`config.mk`:
```
export PLATFORM = asap7
export DESIGN_NAME = bounce_box
export DESIGN_NICKNAME = d
export VERILOG_FILES = /design/src/rtl/bounce_box.sv
export SDC_FILE = /design/constraint.sdc
export NUM_CORES = 1
export LEC_CHECK = 0
export BUFFER_PORTS_ARGS = -buffer_cell BUFx4_ASAP7_75t_R
export CORE_UTILIZATION = 44
export CORNER = WC
export CTS_CLUSTER_DIAMETER = 8
export CTS_CLUSTER_SIZE = 20
export DETAILED_ROUTE_END_ITERATION = 12
export PLACE_DENSITY = 0.74
export SLEW_MARGIN = 20
export SYNTH_ARGS = -nofsm -noshare
export SYNTH_HDL_FRONTEND = slang
export SYNTH_SLANG_ARGS = --single-unit
export TNS_END_PERCENT = 100
```
`constraint.sdc`:
```
# times in ps, capacitances in fF
create_clock -name clk -period 840 [get_ports clk]
set_input_delay 252 -clock clk [delete_from_list [all_inputs] [get_ports clk]]
set_output_delay 252 -clock clk [all_outputs]
set_load 1 [all_outputs]
```
`src/rtl/bounce_box.sv`:
```
// Bouncing square overlay: tracks the visible line, moves the box once per frame
// and emits a registered 12-bit RGB pixel for every pixel-enable cycle.
module bounce_box #(
  parameter int          H_ACTIVE  = 640,
  parameter int          V_ACTIVE  = 480,
  parameter int          BOX_SIZE  = 32,
  parameter int          STEP      = 2,
  parameter logic [11:0] BOX_COLOR = 12'hF80,
  parameter logic [11:0] BG_COLOR  = 12'h008
) (
  input  logic       clk,
  input  logic       i_sclr,
  input  logic       i_px_clk,
  input  logic       i_haddr_en,
  input  logic [9:0] i_hidx,
  input  logic       i_vaddr_en,
  input  logic       i_pause,
  output logic [3:0] o_vga_red,
  output logic [3:0] o_vga_green,
  output logic [3:0] o_vga_blue,
  output logic       o_frame_tick
);

  localparam logic [10:0] MAX_X  = 11'(H_ACTIVE - BOX_SIZE);
  localparam logic [10:0] MAX_Y  = 11'(V_ACTIVE - BOX_SIZE);
  localparam logic [10:0] STEP_W = 11'(STEP);
  localparam logic [10:0] BOX_W  = 11'(BOX_SIZE);
  localparam logic [9:0]  H_LAST = 10'(H_ACTIVE - 1);
  localparam logic [9:0]  V_LAST = 10'(V_ACTIVE - 1);

  logic [9:0]  v_idx_q, v_idx_d;
  logic        vaddr_q, vaddr_d;
  logic [9:0]  x_q, x_d, y_q, y_d;
  logic        dir_x_q, dir_x_d, dir_y_q, dir_y_d;
  logic [11:0] color_q, color_d;
  logic        frame_tick_s;
  logic        hit_s;

  // One axis step; returns {dir, pos}. 11-bit sums keep pos+STEP from wrapping.
  function automatic logic [10:0] bounce(input logic [9:0] pos, input logic dir,
                                         input logic [10:0] max_pos);
    logic [10:0] sum;
    logic [10:0] res;
    sum = {1'b0, pos} + STEP_W;
    if (dir) begin
      if (sum >= max_pos) res = {1'b0, max_pos[9:0]};
      else                res = {1'b1, sum[9:0]};
    end else begin
      if ({1'b0, pos} <= STEP_W) res = {1'b1, 10'd0};
      else                       res = {1'b0, pos - STEP_W[9:0]};
    end
    return res;
  endfunction

  assign frame_tick_s = i_px_clk & vaddr_q & ~i_vaddr_en;

  assign hit_s = ({1'b0, i_hidx}  >= {1'b0, x_q}) && ({1'b0, i_hidx}  < ({1'b0, x_q} + BOX_W)) &&
                 ({1'b0, v_idx_q} >= {1'b0, y_q}) && ({1'b0, v_idx_q} < ({1'b0, y_q} + BOX_W));

  always_comb begin
    v_idx_d = v_idx_q;
    vaddr_d = vaddr_q;
    color_d = color_q;
    x_d     = x_q;
    y_d     = y_q;
    dir_x_d = dir_x_q;
    dir_y_d = dir_y_q;
    if (i_px_clk) begin
      vaddr_d = i_vaddr_en;
      if (!i_vaddr_en) begin
        v_idx_d = 10'd0;
      end else if (i_haddr_en && (i_hidx == H_LAST) && (v_idx_q != V_LAST)) begin
        v_idx_d = v_idx_q + 10'd1;
      end else begin
        v_idx_d = v_idx_q;
      end
      if (i_haddr_en && i_vaddr_en) begin
        color_d = hit_s ? BOX_COLOR : BG_COLOR;
      end else begin
        color_d = 12'h000;
      end
    end else begin
      color_d = color_q;
    end
    // Motion only at the end of the visible frame, so a frame never tears.
    if (frame_tick_s && !i_pause) begin
      {dir_x_d, x_d} = bounce(x_q, dir_x_q, MAX_X);
      {dir_y_d, y_d} = bounce(y_q, dir_y_q, MAX_Y);
    end else begin
      x_d = x_q;
      y_d = y_q;
    end
  end

  always_ff @(posedge clk or posedge i_sclr) begin
    if (i_sclr) begin
      v_idx_q <= 10'd0;
      vaddr_q <= 1'b0;
      color_q <= 12'h000;
      x_q     <= 10'd0;
      y_q     <= 10'd0;
      dir_x_q <= 1'b1;
      dir_y_q <= 1'b1;
    end else begin
      v_idx_q <= v_idx_d;
      vaddr_q <= vaddr_d;
      color_q <= color_d;
      x_q     <= x_d;
      y_q     <= y_d;
      dir_x_q <= dir_x_d;
      dir_y_q <= dir_y_d;
    end
  end

  assign o_vga_red    = color_q[11:8];
  assign o_vga_green  = color_q[7:4];
  assign o_vga_blue   = color_q[3:0];
  assign o_frame_tick = frame_tick_s;

endmodule

```
==> flow_metrics.env, run 1 <==
export IMPL_outcome="finished clean"
export IMPL_reg2reg_from="x_q[6]$_DFFE_PP0P_"
export IMPL_grt_total_usage_pct=7.41
export IMPL_synthDistinctLibCells=39
export IMPL_fin_area_sq_um=48.6
export IMPL_setup_ws_ps=167
export IMPL_fin_cells=468
export IMPL_synth_top_cells_by_count="INVx1 (41), BUFx2 (36), DFFASRHQNx1 (33)"
export IMPL_m3_length_um=476
export IMPL_numCtsBuffers=5
export IMPL_cts_resized=0
export IMPL_wl_per_cell_um=1.91
export IMPL_end_kind="output pin"
export IMPL_port_buffers=22
export IMPL_clk_pin_slew_worst_paths_ps=44
export IMPL_syn_cell_area_sq_um=45.1
export IMPL_final_util_pct=48.2
export IMPL_routabilityCongestion=0.548
export IMPL_worstSetupStartpointType="input port"
export IMPL_dpl_cell_area_sq_um=47.8
export IMPL_m4WireLength_um=70
export IMPL_m2Wirelength_um=328
export IMPL_first_pass_iters=4
export IMPL_yosysWarnings=1
export IMPL_grt_pass1_vias=3159
export IMPL_synth_avg_cell_area_sq_um=0.122
export IMPL_hold_buffers=0
export IMPL_p_total_mw=0.105
export IMPL_layout_min_cycle_time_ps=673
export IMPL_ant_nets=0
export IMPL_routed_via_density=7.30
export IMPL_hold_end="color_q[10]$_DFFE_PP0P_"
export IMPL_hold_slack_ps=81.1
export IMPL_rrSetupSlack_ps=249
export IMPL_h_tree_depth=2
export IMPL_finalCritPeriodShare_pct=80.1
export IMPL_die_w_um=12.1
export IMPL_netlist_area_leader_share_pct=27.7
export IMPL_cts_sinks=33
export IMPL_dieArea_sq_um=147
export IMPL_fill_cells=556
export IMPL_post_cts_setup_buffers=0
export IMPL_ys_async_sr_fraction_pct=100
export IMPL_fin_nets=409
export IMPL_rr_endpoint="color_q[10]$_DFFE_PP0P_"
export IMPL_die_height_um=12.1
export IMPL_drt_iter0_markers=108
export IMPL_clock_path_buffers=2
export IMPL_power_density_mw_per_mm2=2160
export IMPL_dpl_cell_count=460
export IMPL_area_delta_synth_final_pct=7.76
export IMPL_p_leak_nw=549
export IMPL_synthFlopType="DFFASRHQNx1"
export IMPL_finalMaxSlewViolations=0
export IMPL_start_util_pct=44.7
export IMPL_cp_required_ps=588
export IMPL_yosysMostFrequentCell="INVx1"
export IMPL_hold_path_cell_count=1
export IMPL_setup_worst_path_class="in2out"
export IMPL_timing_fmax_mhz=1490
export IMPL_diodes=0
export IMPL_drcViolationCount=0
export IMPL_hold_class="reg2reg"
export IMPL_regArea_sq_um=12.5
export IMPL_slew_headroom_pct=30.6
export IMPL_grt_ovfl_total=0
export IMPL_core_area_sq_um=101
export IMPL_ioPinCount=29
export IMPL_multi_input_area_sq_um=27.1
export IMPL_clock_skew_final_ps=9.47
export IMPL_path_max_fanout=4
export IMPL_hold_violations=0
export IMPL_grt_pass1_wl_mm=1.47
export IMPL_maxCapViolations=0
export IMPL_place_ws_ps=152
export IMPL_ys_ff_latch=33
export IMPL_grt_max_degree=25
export IMPL_min_from="color_q[10]$_DFFE_PP0P_"
export IMPL_dp_hpwl_um=678
export IMPL_rows=37
export IMPL_synth_largest_area_cell="DFFASRHQNx1"
export IMPL_reg2regPathDepth=7
export IMPL_crit_arrival_ps=421
export IMPL_clk_latency_ps=77
export IMPL_ys_seq_area_share_pct=27.7
export IMPL_worst_slew_pin_slew_ps=222
export IMPL_drive_gt1_share_pct=31.2
export IMPL_setup_tns_final_ps=0
export IMPL_cts_tree="done"
export IMPL_top_layer="M5"
export IMPL_netlist_instances=369
export IMPL_clockRootBuffer="BUFx2"
export IMPL_rsz0062_at_grt="no"
export IMPL_dr_total_vias=3417
export IMPL_setup_viol=0
export IMPL_wirelength_um=896
export IMPL_ir_drop_v=0.000735
export IMPL_synthTopCellsByArea="DFFASRHQNx1 (28%), BUFx2 (5.8%), AO21x1 (5.6%)"
power breakdown:
group,internal [mW],switching [mW],total (mW)
logic,0.0195,0.0158,0.0358
registers,0.0320,0.0112,0.0432
clock network,0.0134,0.0124,0.0258
per-layer routing:
| metal | up-vias | GRT usage [%] |
|---|---|---|
| M4 | 31 | 1.34 |
| M7 | - | 0 |
| M2 | 1889 | 17.1 |
| M5 | 0 | 1.64 |
| M6 | 0 | 0 |
| M3 | 186 | 15.8 |
| M1 | 1311 | - |
critical path: stages:
cell	delay, ps
BUFx4	37
INVx1	36
AND3x1	53
BUFx4	41
state kept, by name, indices dropped and copies added, names as in the netlist:
register  flops
v_idx_q      10
x_q           9
y_q           9
color_q       2
dir_x_q       1
dir_y_q       1
vaddr_q       1
final cells by class:
type | count | share of cell area [%]
sequential | 33 | 25.7
clock buffer | 8 | 1.74
tie | 39 | 3.51
timing repair buffer | 24 | 4.92
tap | 74 | 4.44
inverter | 42 | 3.84
multi-input combinational | 248 | 55.8
cells by family after synthesis:
logic type | share of synthesized area, %
compound gates | 29.8
fa+ha+maj | 1.45
xor+xnor | 7.50
simple gates | 21.4
buf+inv | 11.9
other cells | 0.194
flops | 27.7
layout by cell type (no fill, tap or decap), types with 7 or more instances in the layout:
cell         Yosys  final
INVx1           41     40
OA211x2         11     11
XNOR2x2         13     13
XOR2x2           7      7
OA21x2          16     16
NOR2x1          11     11
AO21x1          29     29
OR3x1           10     10
OR2x2            9      9
BUFx2           36      8
AND2x2          20     20
OAI21x1          8      8
OR4x1            8      8
DFFASRHQNx1     33     33
AND3x1          16     16
AND4x1          12     12
NAND2x1         16     16
BUFx4            0     22
AO221x1          7      7
AO32x1          17     17
AO22x1           9      9
TIEHIx1          1     33
how the worst max path moves through the flow:
stage | from | to | slack [ps] | depth (start not counted)
2_1_floorplan | i_px_clk | v_idx_q[8]$_DFFE_PP0P_ | 183 | 8
3_3_place_gp | i_px_clk | v_idx_q[8]$_DFFE_PP0P_ | 155 | 8
3_5_place_dp | i_px_clk | v_idx_q[8]$_DFFE_PP0P_ | 152 | 8
4_1_cts | i_vaddr_en | o_frame_tick | 168 | 4
5_1_grt | i_vaddr_en | o_frame_tick | 161 | 4
6_report | i_vaddr_en | o_frame_tick | 167 | 4
(Power assumes the default switching activity.)
==> run 2: changes to the inputs <==
--- a/config.mk
+++ b/config.mk
@@ -5,13 +5,14 @@
 export SDC_FILE = /design/constraint.sdc
 export NUM_CORES = 1
 export LEC_CHECK = 0
+export ABC_AREA = 1
 export BUFFER_PORTS_ARGS = -buffer_cell BUFx4_ASAP7_75t_R
 export CORE_UTILIZATION = 44
 export CORNER = WC
 export CTS_CLUSTER_DIAMETER = 8
 export CTS_CLUSTER_SIZE = 20
 export DETAILED_ROUTE_END_ITERATION = 12
-export PLACE_DENSITY = 0.74
+export PLACE_DENSITY = 0.75
 export SLEW_MARGIN = 20
 export SYNTH_ARGS = -nofsm -noshare
 export SYNTH_HDL_FRONTEND = slang
==> constraint.sdc (replaced) <==
# times in ps, capacitances in fF
create_clock -name clk -period 540 [get_ports clk]
set_input_delay 162 -clock clk [delete_from_list [all_inputs] [get_ports clk]]
set_output_delay 162 -clock clk [all_outputs]
set_load 1 [all_outputs]
==> flow_metrics.env, run 2 <==
export IMPL_reg2regPathDepth=11
export IMPL_synth_top_cells_by_count="NAND2x1 (69), INVx1 (55), NOR2x1 (47)"
export IMPL_worst_slew_pin_slew_ps=150
export IMPL_wirelength_mm=1.06
export IMPL_end_kind="register"
export IMPL_finalMaxSlewViolations=0
export IMPL_dieArea_sq_um=182
export IMPL_port_buffers=22
export IMPL_die_height_um=13.5
export IMPL_synthDistinctLibCells=38
export IMPL_reg_top3="v_idx_q x10, x_q x9, y_q x9"
export IMPL_cp_required_ps=590
export IMPL_hold_violations=0
export IMPL_netlist_instances=486
export IMPL_hold_slack_ps=98.9
export IMPL_worstSetupStartpointType="register"
export IMPL_cts_resized=0
export IMPL_routed_via_density=6.47
export IMPL_dr_total_vias=4041
export IMPL_grt_max_degree=25
export IMPL_grt_total_usage_pct=7.45
export IMPL_synthFlopType="DFFASRHQNx1"
export IMPL_ys_ff_latch=33
export IMPL_slew_headroom_pct=53.3
export IMPL_maxCapViolations=0
export IMPL_setup_viol=0
export IMPL_yosysWarnings=1
export IMPL_synthTopCellsByArea="DFFASRHQNx1 (22%), NAND2x1 (10%), XOR2x2 (7.7%)"
export IMPL_netlist_area_leader_share_pct=21.5
export IMPL_layout_min_cycle_time_ps=496
export IMPL_post_cts_setup_buffers=0
export IMPL_top_register="v_idx_q"
export IMPL_h_tree_depth=2
export IMPL_hold_class="reg2reg"
export IMPL_fin_nets=556
export IMPL_crit_arrival_ps=546
export IMPL_wl_per_cell_um=1.70
export IMPL_layout_common_cells="NAND2x1 (69), INVx1 (54), NOR2x1 (47)"
export IMPL_clockRootBuffer="BUFx4"
export IMPL_first_pass_iters=3
export IMPL_dpl_cell_area_sq_um=62.7
export IMPL_drt_iter0_markers=67
export IMPL_yosysMostFrequentCell="NAND2x1"
export IMPL_timing_fmax_mhz=2020
export IMPL_clock_skew_final_ps=4.99
export IMPL_final_common_cell="NAND2x1"
export IMPL_dp_hpwl_um=893
export IMPL_fin_area_sq_um=63.7
export IMPL_grt_pass1_vias=3859
export IMPL_ioPinCount=29
export IMPL_diodes=0
export IMPL_routabilityCongestion=0.566
export IMPL_setup_worst_path_class="reg2reg"
export IMPL_fill_cells=659
export IMPL_die_w_um=13.5
export IMPL_clk_latency_ps=80
export IMPL_clk_pin_slew_worst_paths_ps=32
export IMPL_power_density_mw_per_mm2=6150
export IMPL_rr_endpoint="color_q[3]$_DFFE_PP0P_"
export IMPL_area_delta_synth_final_pct=9.61
export IMPL_cts_tree="done"
export IMPL_outcome="finished clean"
export IMPL_drive_gt1_share_pct=28.1
export IMPL_rsz0062_at_grt="no"
export IMPL_drcViolationCount=0
export IMPL_min_from="y_q[2]$_DFFE_PP0P_"
export IMPL_hold_end="y_q[2]$_DFFE_PP0P_"
export IMPL_ant_nets=0
export IMPL_rrSetupSlack_ps=44
export IMPL_numCtsBuffers=5
export IMPL_ir_drop_v=0.00173
export IMPL_clock_path_buffers=2
export IMPL_grt_ovfl_total=0
export IMPL_ys_seq_area_share_pct=21.5
export IMPL_synth_largest_area_cell="DFFASRHQNx1"
export IMPL_start_util_pct=44.8
export IMPL_reg2reg_from="y_q[6]$_DFFE_PP0P_"
export IMPL_core_area_sq_um=130
export IMPL_synth_avg_cell_area_sq_um=0.120
export IMPL_ys_async_sr_fraction_pct=100
export IMPL_path_max_fanout=7
export IMPL_hold_path_cell_count=1
export IMPL_p_leak_nw=684
export IMPL_syn_cell_area_sq_um=58.1
export IMPL_setup_tns_final_ps=0
export IMPL_grt_pass1_wl_mm=1.75
export IMPL_largest_reg_flops=10
export IMPL_rows=42
export IMPL_cts_sinks=33
export IMPL_finalCritPeriodShare_pct=91.8
export IMPL_hold_buffers=0
export IMPL_final_util_pct=49.1
==> run 2: cell types whose count changed after synthesis, moves of 15 or more <==
cell,previous run,this run
NAND2x1,16,69
NOR2x1,11,47
OAI21x1,8,38
XOR2x2,7,28
BUFx2,36,17
AO32x1,17,1
AOI21x1,6,21
==> run 2: layout make-up <==
type | count | area, sq um | area share, %
clock buffers | 8 | 1.06 | 1.67
tie cells | 39 | 1.71 | 2.68
repair buffers | 44 | 3.92 | 6.16
well taps | 84 | 2.45 | 3.84
inverters | 65 | 3.03 | 4.76
multi-input cells | 352 | 39.0 | 61.3
flip-flops and latches | 33 | 12.5 | 19.6
==> run 2: stage by stage <==
stage	instances	total power, mW	setup WS, ps
2_1_floorplan	523	0.332	82.5
3_3_place_gp	617	0.341	38.6
3_5_place_dp	617	0.345	35.0
4_1_cts	625	0.393	41.0
5_1_grt	625	0.409	20.6
6_report	625	0.392	44.1
==> run 2: worst max-delay path by stage <==
| stage | start | end | slack (ps) | cells past startpoint |
|---|---|---|---|---|
| floorplan | i_vaddr_en | o_frame_tick | 82 | 3 |
| finish | y_q[6]$_DFFE_PP0P_ | color_q[3]$_DFFE_PP0P_ | 44 | 11 |
| global placement | i_px_clk | v_idx_q[1]$_DFFE_PP0P_ | 39 | 7 |
| detailed placement | i_px_clk | v_idx_q[4]$_DFFE_PP0P_ | 35 | 7 |
| CTS | y_q[6]$_DFFE_PP0P_ | color_q[3]$_DFFE_PP0P_ | 41 | 11 |
| global route | y_q[6]$_DFFE_PP0P_ | color_q[3]$_DFFE_PP0P_ | 21 | 11 |
==> run 2: kinds of logic after synthesis <==
logic type,Yosys count,share of synthesized area [%]
simple gates,190,33.4
buf+inv,99,11.2
compound gates,118,21.8
other cells,2,0.150
xor+xnor,40,11.0
fa+ha+maj,4,0.903
flops,33,21.5
==> run 2: worst max-delay path, stage by stage (launching register included) <==
cell         delay (ps)
DFFASRHQNx1         125
BUFx2                75
OAI21x1              31
INVx1                33
NOR2x1               29
NOR2x1               23
NOR2x1               25
NOR2x1               32
NOR2x1               27
NAND2x1              23
NOR3x1               22
OAI21x1              20
==> run 2: power by group <==
| part | leakage (nW) | switching, mW | internal [mW] |
|---|---|---|---|
| clock network | 19.1 | 0.0192 | 0.0288 |
| logic | 591 | 0.143 | 0.115 |
| registers | 74.2 | 0.0220 | 0.0629 |
| total | 684 | 0.185 | 0.207 |
==> run 2: routing by layer <==
layer  global-route usage, %  part of all wire (%)  vias to the layer above  wire length [um]
M7                         0                     0                        -                 0
M6                         0                     0                        0                 0
M5                      2.19                   3.0                        0                32
M4                      1.15                   6.4                       25                68
M3                      16.6                    54                      171               575
M2                      16.0                    36                     2229               383
M1                         -                     -                     1616                 -
==> run 3: changes to the inputs <==
--- a/config.mk
+++ b/config.mk
@@ -13,6 +13,7 @@
 export CTS_CLUSTER_SIZE = 20
 export DETAILED_ROUTE_END_ITERATION = 12
 export PLACE_DENSITY = 0.75
+export RECOVER_POWER = 100
 export SLEW_MARGIN = 20
 export SYNTH_ARGS = -nofsm -noshare
 export SYNTH_HDL_FRONTEND = slang
==> flow_metrics.env, run 3 (synthesized netlist as in run 2, its figures left out) <==
export IMPL_h_tree_depth=2
export IMPL_ant_nets=0
export IMPL_m4WireLength_um=68
export IMPL_regArea_sq_um=12.5
export IMPL_worstSetupStartpointType="register"
export IMPL_grt_pass1_vias=3859
export IMPL_power_frac_comb_pct=66.1
export IMPL_hold_class="reg2reg"
export IMPL_switchingPower_mw=0.184
export IMPL_multi_input_area_sq_um=39.0
export IMPL_rows=42
export IMPL_cts_sinks=33
export IMPL_slew_headroom_pct=9.07
export IMPL_core_area_sq_um=130
export IMPL_start_util_pct=44.8
export IMPL_rsz0062_at_grt="no"
export IMPL_diodes=0
export IMPL_drcViolationCount=0
export IMPL_routed_via_density=6.47
export IMPL_finalCritPeriodShare_pct=94.0
export IMPL_maxCapViolations=0
export IMPL_final_common_cell="NAND2x1"
export IMPL_seq_power_share_pct=21.6
export IMPL_area_delta_synth_final_pct=9.53
export IMPL_path_cells="INVx1 > NAND3x2 > OR3x1 > AND3x1 > OAI21x1 > AO21x1 > OAI21x1"
export IMPL_dieArea_sq_um=182
export IMPL_setup_worst_path_class="reg2reg"
export IMPL_end_kind="register"
export IMPL_rrSetupSlack_ps=33
export IMPL_reg_top3="v_idx_q x10, x_q x9, y_q x9"
export IMPL_ir_drop_v=0.00173
export IMPL_pwr_share_clk_pct=12.3
export IMPL_drive_gt1_share_pct=27.5
export IMPL_numCtsBuffers=5
export IMPL_fill_cells=658
export IMPL_die_height_um=13.5
export IMPL_power_density_mw_per_mm2=6150
export IMPL_finalMaxSlewViolations=0
export IMPL_top_register="v_idx_q"
export IMPL_crit_arrival_ps=554
export IMPL_m3_length_um=575
export IMPL_wl_per_cell_um=1.70
export IMPL_cp_required_ps=586
export IMPL_critical_path_top_delay_family="simple AND/OR/NAND/NOR gates"
export IMPL_cts_tree="done"
export IMPL_slowest_delay_ps=137
export IMPL_path_max_fanout=7
export IMPL_cts_resized=0
export IMPL_clock_path_buffers=2
export IMPL_dr_total_vias=4041
export IMPL_grt_pass1_wl_mm=1.75
export IMPL_hold_violations=0
export IMPL_path_buf_inv=1
export IMPL_hold_buffers=0
export IMPL_setup_ws_ps=32.5
export IMPL_drt_iter0_markers=67
export IMPL_critical_path_most_common_cell="OAI21x1"
export IMPL_rr_endpoint="y_q[2]$_DFFE_PP0P_"
export IMPL_timing_fmax_mhz=1970
export IMPL_reg2regPathDepth=7
export IMPL_m2Wirelength_um=383
export IMPL_top_layer="M5"
export IMPL_port_buffers=22
export IMPL_dp_hpwl_um=893
export IMPL_setup_viol=0
export IMPL_worst_slew_pin_slew_ps=291
export IMPL_post_cts_setup_buffers=0
export IMPL_routabilityCongestion=0.566
export IMPL_hold_path_cell_count=1
export IMPL_clk_pin_slew_worst_paths_ps=32
export IMPL_hold_end="y_q[2]$_DFFE_PP0P_"
export IMPL_clockRootBuffer="BUFx4"
export IMPL_ioPinCount=29
export IMPL_setup_tns_final_ps=0
export IMPL_clock_skew_final_ps=4.99
export IMPL_outcome="finished clean"
export IMPL_layout_min_cycle_time_ps=507
export IMPL_largest_reg_flops=10
export IMPL_p_sw_share_pct=47.0
export IMPL_first_pass_iters=3
export IMPL_grt_ovfl_total=0
export IMPL_p_leak_nw=683
export IMPL_layout_common_cells="NAND2x1 (69), INVx1 (57), NOR2x1 (47)"
export IMPL_wirelength_mm=1.06
export IMPL_die_w_um=13.5
export IMPL_grt_total_usage_pct=7.45
export IMPL_min_from="y_q[2]$_DFFE_PP0P_"
export IMPL_reg2reg_from="y_q[7]$_DFFE_PP0P_"
export IMPL_place_ws_ps=35.0
export IMPL_fin_nets=556
export IMPL_clk_latency_ps=80
export IMPL_slowest_stage="DFFASRHQNx1"
export IMPL_p_int_mw=0.207
export IMPL_grt_max_degree=25
-- run 3: cell count changes in the layout (fill, tap and decap cells not counted) --
cell   change
INVx1      +3
INVx2      -3
-- run 3: layout make-up --
class                           count  share of cell area (%)
Tap cell                           84                    3.85
Inverter                           65                    4.69
Timing Repair Buffer               44                    6.16
Tie cell                           39                    2.68
Sequential cell                    33                    19.6
Multi-Input combinational cell    352                    61.3
Clock buffer                        8                    1.67
-- run 3: power by group through the flow --
| stage | Clock [mW] | Sequential [mW] | Combinational [mW] |
|---|---|---|---|
| final | 0.0480 | 0.0847 | 0.259 |
| after global routing | 0.0506 | 0.0863 | 0.272 |
| after CTS | 0.0486 | 0.0851 | 0.260 |
| after detailed placement | 0 | 0.0863 | 0.259 |
| after global placement | 0 | 0.0857 | 0.255 |
| after floorplan | 0 | 0.0729 | 0.260 |
-- run 3: worst max-delay path by stage --
stage / start / to / cells past startpoint
after floorplan: i_vaddr_en / o_frame_tick / 3
after global placement: i_px_clk / v_idx_q[1]$_DFFE_PP0P_ / 7
after detailed placement: i_px_clk / v_idx_q[4]$_DFFE_PP0P_ / 7
after CTS: y_q[6]$_DFFE_PP0P_ / color_q[3]$_DFFE_PP0P_ / 11
after global routing: y_q[7]$_DFFE_PP0P_ / y_q[2]$_DFFE_PP0P_ / 7
final: y_q[7]$_DFFE_PP0P_ / y_q[2]$_DFFE_PP0P_ / 7
-- run 3: per-stage QoR --
stage / power (mW) / utilization [%] / hold WS (ps) / instances / instance area [sq um]
6_report: 0.392 / 49.0 / 98.9 / 625 / 63.7
5_1_grt: 0.409 / 49.0 / 105 / 625 / 63.7
4_1_cts: 0.393 / 49.1 / 100 / 625 / 63.7
3_5_place_dp: 0.345 / 48.3 / 99.8 / 617 / 62.7
3_3_place_gp: 0.341 / 48.3 / 97.6 / 617 / 62.7
2_1_floorplan: 0.332 / - / 93.9 / 523 / 59.7
-- run 3: routing by layer --
layer,track usage (%),vias up
M5,2.19,0
M2,16.0,2229
M6,0,0
M1,-,1616
M4,1.15,25
M7,0,-
M3,16.6,171
-- run 3: worst reg2reg max path, stage delays in order (launching register included) --
cell	delay, ps
DFFASRHQNx1	137
INVx1	70
NAND3x2	66
OR3x1	49
AND3x1	47
OAI21x1	41
AO21x1	50
OAI21x1	14
